## src/rtl/datamem_pkg.sv

```systemverilog
// Shared types and helpers for the byte-lane data memory.
// Imported by the memory top and the load aligner.
package datamem_pkg;

    typedef enum logic [1:0] {
        SZ_BYTE = 2'b00,
        SZ_HALF = 2'b01,
        SZ_WORD = 2'b10,
        SZ_RSVD = 2'b11
    } mem_size_e;

    typedef enum logic {
        DM_INIT = 1'b0,
        DM_RUN  = 1'b1
    } dm_state_e;

    function automatic logic [3:0] lane_mask(
        input mem_size_e  sz,
        input logic [1:0] off
    );
        logic [3:0] m;
        case (sz)
            SZ_BYTE: m = 4'b0001 << off;
            SZ_HALF: m = 4'b0011 << off;
            SZ_WORD: m = 4'b1111;
            default: m = 4'b0000;
        endcase
        return m;
    endfunction

endpackage

```

## src/rtl/datamem_load_align.sv

```systemverilog
// Selects the addressed byte/half of a word and extends it to 32 bits.
// Purely combinational so it can sit behind any registered read port.
module datamem_load_align
    import datamem_pkg::*;
(
    input  logic [31:0] i_word,
    input  logic [1:0]  i_off,
    input  mem_size_e   i_size,
    input  logic        i_unsigned,
    output logic [31:0] o_data
);

    logic [7:0]  w_byte;
    logic [15:0] w_half;
    logic        w_sb;
    logic        w_sh;

    assign w_byte = i_word[{i_off, 3'b000} +: 8];
    assign w_half = i_off[1] ? i_word[31:16] : i_word[15:0];
    assign w_sb   = ~i_unsigned & w_byte[7];
    assign w_sh   = ~i_unsigned & w_half[15];

    always_comb begin
        o_data = i_word;
        case (i_size)
            SZ_BYTE: o_data = {{24{w_sb}}, w_byte};
            SZ_HALF: o_data = {{16{w_sh}}, w_half};
            default: o_data = i_word;
        endcase
    end

endmodule

```

## src/rtl/datamem_bytelane.sv

```systemverilog
// Byte-addressable MEM-stage data memory with lane writes, registered
// read response, fault reporting and hardware zeroing after reset.
module datamem_bytelane
    import datamem_pkg::*;
#(
    parameter  int MEM_WORDS = 32,
    localparam int IDX_W     = $clog2(MEM_WORDS)
) (
    input  logic        clk,
    input  logic        rst_n,
    input  logic        req_valid,
    output logic        req_ready,
    input  logic        req_write,
    input  logic [1:0]  req_size,
    input  logic        req_unsigned,
    input  logic [31:0] req_addr,
    input  logic [31:0] req_wdata,
    output logic        rsp_valid,
    output logic [31:0] rsp_rdata,
    output logic        rsp_fault,
    output logic        init_done
);

    logic [31:0]      r_mem [MEM_WORDS];
    dm_state_e        r_state;
    logic [IDX_W-1:0] r_icnt;
    logic             r_ready;
    logic             r_init_done;
    logic             r_rsp_valid;
    logic [31:0]      r_rdata;
    logic             r_fault;

    mem_size_e        w_size;
    logic [1:0]       w_off;
    logic [IDX_W-1:0] w_widx;
    logic             w_acc;
    logic             w_fault;
    logic             w_st;
    logic [3:0]       w_be;
    logic [31:0]      w_wrep;
    logic [31:0]      w_word;
    logic [31:0]      w_ld;

    assign w_size = mem_size_e'(req_size);
    assign w_off  = req_addr[1:0];
    assign w_widx = req_addr[IDX_W+1:2];
    assign w_acc  = req_valid & r_ready;

    assign w_fault = (w_size == SZ_RSVD)
                   | ((w_size == SZ_HALF) & w_off[0])
                   | ((w_size == SZ_WORD) & (|w_off))
                   | (|req_addr[31:IDX_W+2]);

    assign w_st = w_acc & req_write & ~w_fault;
    assign w_be = lane_mask(w_size, w_off);

    always_comb begin
        w_wrep = req_wdata;
        case (w_size)
            SZ_BYTE: w_wrep = {4{req_wdata[7:0]}};
            SZ_HALF: w_wrep = {2{req_wdata[15:0]}};
            default: w_wrep = req_wdata;
        endcase
    end

    assign w_word = r_mem[w_widx];

    datamem_load_align u_align (
        .i_word     (w_word),
        .i_off      (w_off),
        .i_size     (w_size),
        .i_unsigned (req_unsigned),
        .o_data     (w_ld)
    );

    // Array is never reset; INIT zeroing is its only defined start state.
    always_ff @(posedge clk) begin
        if (r_state == DM_INIT) begin
            r_mem[r_icnt] <= '0;
        end else if (w_st) begin
            for (int i = 0; i < 4; i++) begin
                if (w_be[i]) begin
                    r_mem[w_widx][8*i +: 8] <= w_wrep[8*i +: 8];
                end
            end
        end
    end

    always_ff @(posedge clk or negedge rst_n) begin
        if (!rst_n) begin
            r_state     <= DM_INIT;
            r_icnt      <= '0;
            r_ready     <= 1'b0;
            r_init_done <= 1'b0;
            r_rsp_valid <= 1'b0;
            r_rdata     <= '0;
            r_fault     <= 1'b0;
        end else begin
            r_rsp_valid <= w_acc;
            if (w_acc) begin
                r_rdata <= (w_fault | req_write) ? '0 : w_ld;
                r_fault <= w_fault;
            end
            case (r_state)
                DM_INIT: begin
                    r_icnt <= r_icnt + 1'b1;
                    if (&r_icnt) begin
                        r_state     <= DM_RUN;
                        r_ready     <= 1'b1;
                        r_init_done <= 1'b1;
                    end
                end
                DM_RUN: begin
                    r_ready     <= 1'b1;
                    r_init_done <= 1'b1;
                end
                default: r_state <= DM_INIT;
            endcase
        end
    end

    assign req_ready = r_ready;
    assign init_done = r_init_done;
    assign rsp_valid = r_rsp_valid;
    assign rsp_rdata = r_rdata;
    assign rsp_fault = r_fault;

endmodule

```

## config.mk

```make
export PLATFORM = asap7
export DESIGN_NAME = datamem_bytelane
export DESIGN_NICKNAME = d
export VERILOG_FILES = /design/src/rtl/datamem_pkg.sv /design/src/rtl/datamem_load_align.sv /design/src/rtl/datamem_bytelane.sv
export SDC_FILE = /design/constraint.sdc
export NUM_CORES = 1
export LEC_CHECK = 0
export BUFFER_PORTS_ARGS = -buffer_cell BUFx2_ASAP7_75t_R
export CORE_ASPECT_RATIO = 1.1
export CORE_UTILIZATION = 45
export CORNER = TC
export DETAILED_ROUTE_END_ITERATION = 7
export SLEW_MARGIN = 10
export SYNTH_ARGS = -nofsm -noshare
export SYNTH_HDL_FRONTEND = slang
export SYNTH_SLANG_ARGS = --single-unit
```

## constraint.sdc

```tcl
# times in ps, capacitances in fF
create_clock -name clk -period 572 [get_ports clk]
set_input_delay 28.6 -clock clk [delete_from_list [all_inputs] [get_ports clk]]
set_output_delay 28.6 -clock clk [all_outputs]
set_load 1 [all_outputs]
```

# == After elaboration in Yosys (flattened, before gate mapping) ==
# Memory sizes are Yosys's and may differ from the RTL's.
# Index checks and enable logic that the tools add are counted.
# word_totals
register_bits,41
word_cells,63
out_inout_bits,36
mem_count,1
inputBits,71
ramBits,1024
# op_classes
n_mux,29
bitwise_logic,14
n_shift,3
addsub,1
n_reduce_logical,5
n_eq_ne,4
# memory_table
memory,depth,word_bits,read_ports,rd_clocked_by_memory_dff,wr,line_no,text
r_mem,32,32,1,0,1,datamem_bytelane.sv:24,logic [31:0] r_mem [MEM_WORDS];
# op_table
op,count
$pmux W32 S2,2
$mux W32,2
$reduce_or A32 Y1,1
$shiftx A32 B6 Y8,1
$reduce_or A25 Y1,1
$mux W1,20
$mux W16,1
$pmux W4 S3,1
$and A1 B1 Y1,7
$add A5 B1 Y5 const B,1
$mux W5,1
$reduce_and A5 Y1,1
$eq A2 B2 Y1 const B,2
$mux W4,1
$or A1 B1 Y1,4
$shl A1 B2 Y4 const A,1
$shl A2 B2 Y4 const A,1
$not A1 Y1,3
$eq A2 B1 Y1 const B,1
$logic_not A2 Y1,1
$ne A2 B1 Y1 const B,1
$pmux W1 S2,1
$reduce_or A2 Y1,1

# == Depth between registers and ports, before layout ==
# Gate-level depths: netlist (run 1).
# depth
word_depth,12
mapped_depth,14
depth_no_buf,8

# == Hierarchy ==
# Synthesis (run 1) repeated with hierarchy kept, for this count alone.
# hier_totals
cells_unflattened,6474
hier_area_um2,817.734
# by_module_without_submodules
mod,seq_area_each_um2,area_per_inst_um2,cells_per_inst,instances
datamem_bytelane,314.141,806.799,6366,1
datamem_load_align,0.000,10.935,108,1

# == Worst setup path after synthesis (run 1) ==
# No wires, ideal clock.
# synth_timing
path_kind,reg2reg
from,register r_state
to,memory r_mem[4][14]
setup_time_ps,18.0
setup_slack_ps,120.3
t_required_ps,554.0
arrival_ps,433.8
period_less_slack_ps,451.7
stages_incl_launch_ff,13
n_path_buf,4
path_cell_list,DFFASRHQNx1 -> INVx1 -> NAND2x1 -> OR5x1 -> BUFx6f -> BUFx12f -> OA21x2 -> AO21x2 -> OR4x1 -> BUFx6f -> BUFx6f -> NAND2x1 -> OA21x2
# synth_via
elab_chain_cells,4
word_cells_on_any_way,13
classes_between,12 x mux; 1 x reduce/logical
# synth_rtl
element,line_no,text
"start, declared",datamem_bytelane.sv:25,dm_state_e r_state;
"start signal, assigned",datamem_bytelane.sv:91,r_state <= DM_INIT;
"start signal, assigned",datamem_bytelane.sv:108,r_state <= DM_RUN;
"start signal, assigned",datamem_bytelane.sv:117,default: r_state <= DM_INIT;
$mux W1,datamem_bytelane.sv:78,if (r_state == DM_INIT) begin
$mux W1 (implied by the code),datamem_bytelane.sv:83,r_mem[w_widx][8*i +: 8] <= w_wrep[8*i +: 8];
$reduce_or A32 Y1 (no source line),--,
$mux W32 (no source line) (tied with other cells),--,
"end, declared",datamem_bytelane.sv:24,
# Several ways; a longest one is shown, not always the timed one.

# == Worst setup path in the final report (run 1) ==
# layout_timing
from,register r_state
to,memory r_mem[11][18]
# The elaborated chain is that of the path after synthesis.

==> results of run 1 <==
-- flip-flops by register name (all words and copies together) (netlist names) --
register and count:
r_state 1, r_icnt 5, init_done 1, rsp_valid 1, r_mem 1024, rsp_fault 1, rsp_rdata 32
-- where the power goes --
part / leakage, nW / total, mW / internal, mW / switching, mW
Clock: 48.3 / 1.95 / 1.15 / 0.795
Sequential: 230 / 2.17 / 2.17 / 0.0000329
Combinational: 490 / 0.284 / 0.118 / 0.165
Total: 768 / 4.40 / 3.44 / 0.960
-- per-stage QoR --
| stage | hold WS, ps | utilization, % | instances | worst slack (ps) | area [sq um] |
|---|---|---|---|---|---|
| finish | 17.6 | 46.1 | 6177 | 49.8 | 776 |
| global route | 6.89 | 46.1 | 6177 | 38.3 | 776 |
| CTS | 0.402 | 46.1 | 6177 | 56.3 | 776 |
| detailed placement | 64.7 | 44.2 | 6064 | 9.48 | 744 |
| global placement | 64.7 | 44.2 | 6064 | 19.3 | 744 |
| floorplan | 7.44 | - | 5979 | 120 | 764 |
-- worst paths after layout --
kind	from	endpoint	slack, ps	cells after the start
worst max-delay path	r_state$_DFF_PN0_	r_mem[11][18]$_DFFE_PP_	50	10
worst min register to register	r_mem[11][8]$_DFFE_PP_	r_mem[11][8]$_DFFE_PP_	65	2
min in group asynchronous	rst_n	rsp_fault$_DFFE_PN0P_	25	5
max in group asynchronous	rst_n	r_icnt[4]$_DFFE_PN0N_	490	5
worst min-delay path	req_valid	rsp_rdata[12]$_DFFE_PN0P_	18	4
worst max register to register	r_state$_DFF_PN0_	r_mem[11][18]$_DFFE_PP_	50	10
-- synth_stat cells (8+ instances only) --
library cell  count  area share (%)
NAND2x1        1254              14
DFFHQNx1       1024              39
OA21x2          669             9.0
AO21x1          442             5.1
INVx1           427             2.5
NOR2x1          398             4.6
OA211x2         395             6.0
BUFx2           298             2.9
BUFx6f          143             2.7
OR3x1           142             1.6
BUFx3           126             1.4
AND2x2          120             1.4
OR4x1           109             1.5
AO33x2           74             1.4
AND4x1           43            0.58
DFFASRHQNx1      41             2.0
OR2x2            35            0.40
OAI21x1          26            0.40
BUFx4f           23            0.35
AND3x1           21            0.24
AO22x1           19            0.33
OR5x1            19            0.29
AO221x1          17            0.33
AO32x1           13            0.20
AO21x2            9            0.12
AO211x2           8            0.24
-- layout make-up --
type | count | area, sq um | area share, %
repair buffers | 287 | 25.9 | 3.34
flip-flops and latches | 1065 | 314 | 40.5
tie cells | 41 | 1.79 | 0.231
well taps | 398 | 11.6 | 1.50
clock inverters | 13 | 1.34 | 0.173
multi-input cells | 3855 | 373 | 48.0
inverters | 427 | 18.7 | 2.42
clock buffers | 91 | 29.6 | 3.81
-- per-layer routing --
metal	part of all wire, %	up-vias	global-route usage [%]
M7	0	-	0
M2	42	29000	29.2
M6	0.0053	0	0
M4	11	215	4.07
M1	-	19400	-
M3	46	2737	22.3
M5	1.4	4	1.35
-- logic make-up after synthesis --
logic type | after synthesis | share of synthesized area, %
AOI/OAI and AO/OA | 1699 | 23.7
and+or+nand+nor | 2152 | 25.2
DFF | 1065 | 41.2
xor gates and xnor gates | 4 | 0.0842
other | 1 | 0.00574
buffers and inverters | 1018 | 9.87
-- worst max-delay path, stage by stage, from the launching register on --
cell	delay [ps]
DFFASRHQNx1	80
INVx1	26
NAND2x1	23
OR5x1	55
BUFx6f	29
OR2x6	30
AO22x1	73
BUFx3	47
OR3x1	80
NAND2x1	28
OA21x2	25
==> impl_metrics.env, run 1 <==
export IMPL_clk_latency_ps=100
export IMPL_outcome="completed"
export IMPL_post_drt_wl_per_cell_um=3.04
export IMPL_clkTransAtPathRegs_ps=22
export IMPL_grt_pass1_wl_um=26900
export IMPL_wl_m2_um=7810
export IMPL_yosys_cell_types_count=44
export IMPL_arrival_ps=603
export IMPL_finalMaxSlewViolations=0
export IMPL_synth_flop_cell="DFFHQNx1"
export IMPL_holdBufCountCts=9
export IMPL_dieWidth_um=41.2
export IMPL_core_area_sq_um=1680
export IMPL_path_class="reg -> reg"
export IMPL_grt_use_total_pct=11.6
export IMPL_first_iter_violations=1274
export IMPL_async_reset_ff_share_pct=3.85
export IMPL_syn_instance_count=5939
export IMPL_cp_end_kind="flop"
export IMPL_cts_tree="built"
export IMPL_numClockSinks=1065
export IMPL_cap_violations=0
export IMPL_die_area_sq_um=1860
export IMPL_setup_violations=0
export IMPL_syn_area_sq_um=762
export IMPL_viasPerCell=8.32
export IMPL_tns_ps=0
export IMPL_ant_nets=0
export IMPL_vias=51400
export IMPL_gp_congestion=0.586
export IMPL_avgSynthCellArea_sq_um=0.128
export IMPL_layout_drive_gt1_share_pct=29.9
export IMPL_worst_path_max_fanout=16
export IMPL_ios=107
export IMPL_total_power_mw=4.40
export IMPL_grt_start_max_net_pins=87
export IMPL_ctsResizeCount=0
export IMPL_p_per_area_nw_per_um2=5670
export IMPL_routed_wl_um=18800
export IMPL_max_freq_mhz=1910
export IMPL_fillCellCount=8270
export IMPL_cts_made_buffers=57
export IMPL_skew_ps=13.5
export IMPL_ctsHtreeMaxLevel=2
export IMPL_finalHoldViolCount=0
export IMPL_root_buffer="BUFx16f"
export IMPL_slew_headroom_pct=36.8
export IMPL_dr_pass1_iters=4
export IMPL_portBuffers=106
export IMPL_hpwl_um=12100
export IMPL_wl_m4_um=2140
export IMPL_worst_pin_slew_ps=202
export IMPL_seq_area_frac_synth_pct=41.2
export IMPL_cts_setup_buffers=0
export IMPL_fp_dieH_um=45.2
export IMPL_grt_pass1_vias=43100
export IMPL_layout_common_cells="NAND2x1 (1254), DFFHQNx1 (1024), OA21x2 (669)"
export IMPL_min_period_ps=522
export IMPL_final_common_cell="NAND2x1"
export IMPL_areaGrowthSynthToFinish_pct=1.80
export IMPL_ys_seq_elements=1065
export IMPL_drc=0
export IMPL_critPathLaunchType="flop"
export IMPL_nNetsFinal=5805
export IMPL_cts_buffer_depth=3
export IMPL_power_leakage_nw=768
export IMPL_antenna_cells=0
export IMPL_rows=159
export IMPL_hold_path_class="in -> reg"
export IMPL_cp_required_ps=653
export IMPL_grt_setup_unrepaired="false"
export IMPL_overflow=0
export IMPL_synth_warnings=1
export IMPL_ir_drop_v=0.00265
export IMPL_min_period_over_period_pct=91.3
export IMPL_start_util_pct=45.3
export IMPL_wl_m3_um=8560
(Power assumes the default switching activity.)
==> inputs of run 2 (changes only) <==
==> constraint.sdc (replaced) <==
# times in ps, capacitances in fF
create_clock -name clk -period 580 [get_ports clk]
set_input_delay 87 -clock clk [delete_from_list [all_inputs] [get_ports clk]]
set_output_delay 87 -clock clk [all_outputs]
set_load 1 [all_outputs]
==> run 2 against run 1 <==
Compared with the run above: register-to-register slack improved by 41 ps; die area unchanged; flip-flop and latch count unchanged.
==> impl_metrics.env, run 2 (synthesis gave the netlist of run 1 again) <==
export IMPL_clkTransAtPathRegs_ps=15
export IMPL_final_common_cell="NAND2x1"
export IMPL_max_freq_mhz=2000
export IMPL_antenna_cells=0
export IMPL_routed_wl_um=18900
export IMPL_worst_pin_slew_ps=220
export IMPL_total_power_mw=4.39
export IMPL_wl_m3_um=8640
export IMPL_drc=0
export IMPL_finalMaxSlewViolations=0
export IMPL_fin_area_sq_um=784
export IMPL_hpwl_um=12400
export IMPL_cap_violations=0
export IMPL_ios=107
export IMPL_grt_use_total_pct=11.7
export IMPL_largest_reg_flops=1024
export IMPL_overflow=0
export IMPL_root_buffer="BUFx16f"
export IMPL_seqPwrFrac_pct=48.8
export IMPL_viasPerCell=8.31
export IMPL_largest_register="r_mem"
export IMPL_vias=51800
export IMPL_grt_pass1_wl_um=27100
export IMPL_skew_ps=11.8
export IMPL_switching_share_pct=21.7
export IMPL_ant_nets=0
export IMPL_p_clk_share_pct=44.8
export IMPL_fillCellCount=8406
export IMPL_cp_required_ps=663
export IMPL_post_drt_wl_per_cell_um=3.02
export IMPL_grt_pass1_vias=43900
export IMPL_ctsHtreeMaxLevel=2
export IMPL_power_leakage_nw=785
export IMPL_start_util_pct=45.3
export IMPL_highest_layer="M6"
export IMPL_gp_congestion=0.590
export IMPL_cts_tree="built"
export IMPL_core_area_sq_um=1680
export IMPL_min_period_ps=500
export IMPL_place_area_sq_um=751
export IMPL_combPwrFrac_pct=6.4
export IMPL_nNetsFinal=5870
export IMPL_dieWidth_um=41.2
export IMPL_cts_setup_buffers=0
export IMPL_path_class="in -> reg"
export IMPL_hold_path_class="in -> async"
export IMPL_fp_dieH_um=45.2
export IMPL_grt_start_max_net_pins=73
export IMPL_p_per_area_nw_per_um2=5600
export IMPL_dr_pass1_iters=4
export IMPL_grt_setup_unrepaired="false"
export IMPL_finalHoldViolCount=0
export IMPL_setup_violations=0
export IMPL_worst_path_max_fanout=27
export IMPL_numClockSinks=1065
export IMPL_ctsResizeCount=0
export IMPL_cts_made_buffers=57
export IMPL_layout_common_cells="NAND2x1 (1254), DFFHQNx1 (1024), OA21x2 (669)"
export IMPL_outcome="completed"
export IMPL_p_int_mw=3.43
export IMPL_clk_latency_ps=99
export IMPL_wl_m4_um=2040
export IMPL_critPathLaunchType="primary input"
export IMPL_die_area_sq_um=1860
export IMPL_switchingPower_uw=951
export IMPL_arrival_ps=582
export IMPL_first_iter_violations=1377
export IMPL_areaGrowthSynthToFinish_pct=2.82
export IMPL_rows=159
export IMPL_cp_end_kind="flop"
export IMPL_cts_buffer_depth=3
export IMPL_wl_m2_um=7920
export IMPL_tns_ps=0
export IMPL_slew_headroom_pct=31.1
export IMPL_holdBufCountCts=0
export IMPL_portBuffers=106
export IMPL_ir_drop_v=0.00306
export IMPL_min_period_over_period_pct=86.2
export IMPL_layout_drive_gt1_share_pct=30.7
-- run 2: area by class of cell --
| class | instances | area, sq um | share of cell area [%] |
|---|---|---|---|
| Inverter | 427 | 18.7 | 2.39 |
| Sequential cell | 1065 | 314 | 40.1 |
| Tap cell | 398 | 11.6 | 1.48 |
| Tie cell | 41 | 1.79 | 0.229 |
| Multi-Input combinational cell | 3855 | 373 | 47.6 |
| Clock inverter | 13 | 1.79 | 0.229 |
| Timing Repair Buffer | 352 | 32.3 | 4.12 |
| Clock buffer | 88 | 30.5 | 3.89 |
-- run 2: final timing paths --
path	start	end	slack (ps)	cells past startpoint
max reg2reg	r_state$_DFF_PN0_	r_mem[6][22]$_DFFE_PP_	91	11
max	req_addr[14]	r_mem[6][22]$_DFFE_PP_	80	12
min	rst_n	rsp_fault$_DFFE_PN0P_	23	1
min in group clk	r_mem[11][8]$_DFFE_PP_	r_mem[11][8]$_DFFE_PP_	65	2
min reg2reg	r_mem[11][8]$_DFFE_PP_	r_mem[11][8]$_DFFE_PP_	65	2
max in group asynchronous	rst_n	rsp_rdata[12]$_DFFE_PN0P_	496	1
-- run 2: critical path: stages --
cell     delay [ps]
BUFx2            15
OR4x1            56
OR5x1            64
OR5x1            54
BUFx6f           30
NAND2x2          24
AND2x2           79
BUFx3            45
AND4x1           30
BUFx3            36
NOR2x1           17
AO21x1           24
-- run 2: power by group through the flow --
| stage | Clock (mW) | Combinational (mW) | Sequential, mW |
|---|---|---|---|
| final | 1.96 | 0.282 | 2.14 |
| after global routing | 2.04 | 0.293 | 2.13 |
| after CTS | 1.98 | 0.280 | 2.14 |
| after detailed placement | 0 | 0.279 | 2.21 |
| after global placement | 0 | 0.279 | 2.21 |
| after floorplan | 0 | 0.210 | 2.21 |
-- run 2: metrics by stage --
step	std cells	hold WS (ps)	setup WS, ps	util [%]
3_5_place_dp	6138	64.7	0.910	44.6
3_3_place_gp	6138	64.9	4.11	44.6
2_1_floorplan	5979	63.3	91.1	-
5_1_grt	6239	19.3	76.7	46.6
4_1_cts	6239	11.7	102	46.6
6_report	6239	23.1	80.3	46.6
-- run 2: routing by layer --
metal	global-route usage, %	vias up
M7	0	-
M1	-	19500
M4	3.53	219
M3	22.5	2761
M5	1.31	2
M2	30.1	29400
M6	0	0
==> inputs of run 3 (changes only) <==
Settings changed: CORE_ASPECT_RATIO 1.1 to 0.5.
==> run 3 against run 2 <==
Compared with the run above: clock-buffer cell count down 9; worst hold slack worse by 3.9 ps; via count up 0.87%; flip-flop and latch count unchanged; die area up 0.53%; non-clock buffer count up 7; global-route usage down 0.15 points; critical path type is now reg -> reg; largest cell class unchanged.
==> impl_metrics.env, run 3 (synthesis gave the netlist of run 1 again) <==
export IMPL_outcome="completed"
export IMPL_dieWidth_um=60.2
export IMPL_critPathLaunchType="flop"
export IMPL_setup_violations=0
export IMPL_largest_register="r_mem"
export IMPL_min_period_over_period_pct=85.5
export IMPL_die_area_sq_um=1870
export IMPL_numClockSinks=1065
export IMPL_clkTransAtPathRegs_ps=18
export IMPL_final_common_cell="NAND2x1"
export IMPL_rows=107
export IMPL_cp_required_ps=664
export IMPL_p_per_area_nw_per_um2=5490
export IMPL_ctsHtreeMaxLevel=2
export IMPL_hpwl_um=12400
export IMPL_min_period_ps=496
export IMPL_vias=52300
export IMPL_fin_area_sq_um=780
export IMPL_max_freq_mhz=2020
export IMPL_ios=107
export IMPL_ir_drop_v=0.00342
export IMPL_ctsResizeCount=0
export IMPL_busiest_layer="M2"
export IMPL_cts_buffer_depth=3
export IMPL_first_iter_violations=1472
export IMPL_dr_pass1_iters=4
export IMPL_worst_pin_slew_ps=213
export IMPL_grt_use_total_pct=11.6
export IMPL_clk_latency_ps=97
export IMPL_gr_usage_m4_pct=2.42
export IMPL_viasPerCell=8.48
export IMPL_holdBufCountCts=0
export IMPL_placedCellCount=6070
export IMPL_place_area_sq_um=751
export IMPL_cp_top_family="simple AND/OR/NAND/NOR gates"
export IMPL_cts_tree="built"
export IMPL_fp_dieH_um=31.1
export IMPL_cp_num_cells=12
export IMPL_power_leakage_nw=784
export IMPL_hold_path_class="in -> async"
export IMPL_finalHoldViolCount=0
export IMPL_layout_drive_gt1_share_pct=30.7
export IMPL_grt_util_m2_pct=29.7
export IMPL_cp_end_kind="flop"
export IMPL_slowest_delay_ps=79
export IMPL_largest_reg_flops=1024
export IMPL_gp_congestion=0.588
export IMPL_grt_pass1_wl_um=27000
export IMPL_cts_setup_buffers=0
export IMPL_routed_wl_um=18700
export IMPL_start_util_pct=45.4
export IMPL_grt_start_max_net_pins=82
export IMPL_cts_made_buffers=52
export IMPL_stdcell_count=6164
export IMPL_cp_slowest_cell="DFFASRHQNx1"
export IMPL_path_buf_inv=5
export IMPL_antenna_cells=0
export IMPL_worst_path_max_fanout=21
export IMPL_skew_ps=13.0
export IMPL_path_class="reg -> reg"
export IMPL_core_area_sq_um=1680
export IMPL_tns_ps=0
export IMPL_ant_nets=0
export IMPL_root_buffer="BUFx16f"
export IMPL_m3_usage_pct=22.8
export IMPL_cap_violations=0
export IMPL_grt_setup_unrepaired="false"
export IMPL_areaGrowthSynthToFinish_pct=2.38
export IMPL_overflow=0
export IMPL_post_drt_wl_per_cell_um=3.03
export IMPL_fin_util_pct=46.4
export IMPL_finalMaxSlewViolations=0
export IMPL_drc=0
export IMPL_portBuffers=106
export IMPL_slew_headroom_pct=33.4
export IMPL_reg2reg_depth=12
export IMPL_nNetsFinal=5872
export IMPL_arrival_ps=580
export IMPL_grt_pass1_vias=44800
export IMPL_path_cells="INVx1, NAND2x1, OR5x1, BUFx6f, NAND2x2, AND2x2, BUFx6f, BUFx3, AND4x1, BUFx3, NOR2x1, AO21x1"
export IMPL_layout_common_cells="NAND2x1 (1254), DFFHQNx1 (1024), OA21x2 (669)"
[run 3: worst paths after layout]
check | end | startpoint | slack, ps
setup / recovery | r_mem[6][1]$_DFFE_PP_ | r_state$_DFF_PN0_ | 84
hold / removal | rsp_rdata[25]$_DFFE_PN0P_ | rst_n | 19
setup reg to reg | r_mem[6][1]$_DFFE_PP_ | r_state$_DFF_PN0_ | 84
hold reg to reg | r_mem[10][30]$_DFFE_PP_ | r_mem[10][30]$_DFFE_PP_ | 65
max in group asynchronous | r_icnt[1]$_DFFE_PN0N_ | rst_n | 502
min in group clk | rsp_valid$_DFF_PN0_ | req_valid | 57
[run 3: cell type report]
class | count | area, sq um
Fill cell | 8202 | 900
Multi-Input combinational cell | 3855 | 373
Tap cell | 323 | 9.42
Sequential cell | 1065 | 314
Timing Repair Buffer | 359 | 33.8
Clock buffer | 79 | 28.0
Clock inverter | 15 | 1.60
Inverter | 427 | 18.7
Tie cell | 41 | 1.79
[run 3: where the power goes]
group / internal (mW) / switching (mW) / total (mW) / leakage [nW]
registers: 2.13 / 0.0000398 / 2.13 / 230
logic: 0.119 / 0.161 / 0.280 / 508
clock network: 1.09 / 0.782 / 1.87 / 46.6
[run 3: worst register-to-register path, stage by stage, from the launching register on]
cell and delay, ps:
DFFASRHQNx1 79, INVx1 29, NAND2x1 24, OR5x1 47, BUFx6f 28, NAND2x2 37
AND2x2 52, BUFx6f 36, BUFx3 26, AND4x1 39, BUFx3 39, NOR2x1 24
AO21x1 24
[run 3: metal layers]
metal	wire length, um	part of all wire (%)
M2	7890	42
M3	8700	47
M4	1810	9.7
M5	305	1.6
M6	0	0
M7	0	0
[run 3: through the flow]
stage | total power, mW | hold WS [ps] | setup WS, ps
after detailed placement | 2.49 | 64.8 | 26.5
after CTS | 4.30 | 10.6 | 92.7
after floorplan | 2.42 | 63.3 | 91.1
after global routing | 4.36 | 13.4 | 77.3
final | 4.29 | 19.2 | 84.2
after global placement | 2.49 | 64.8 | 29.9
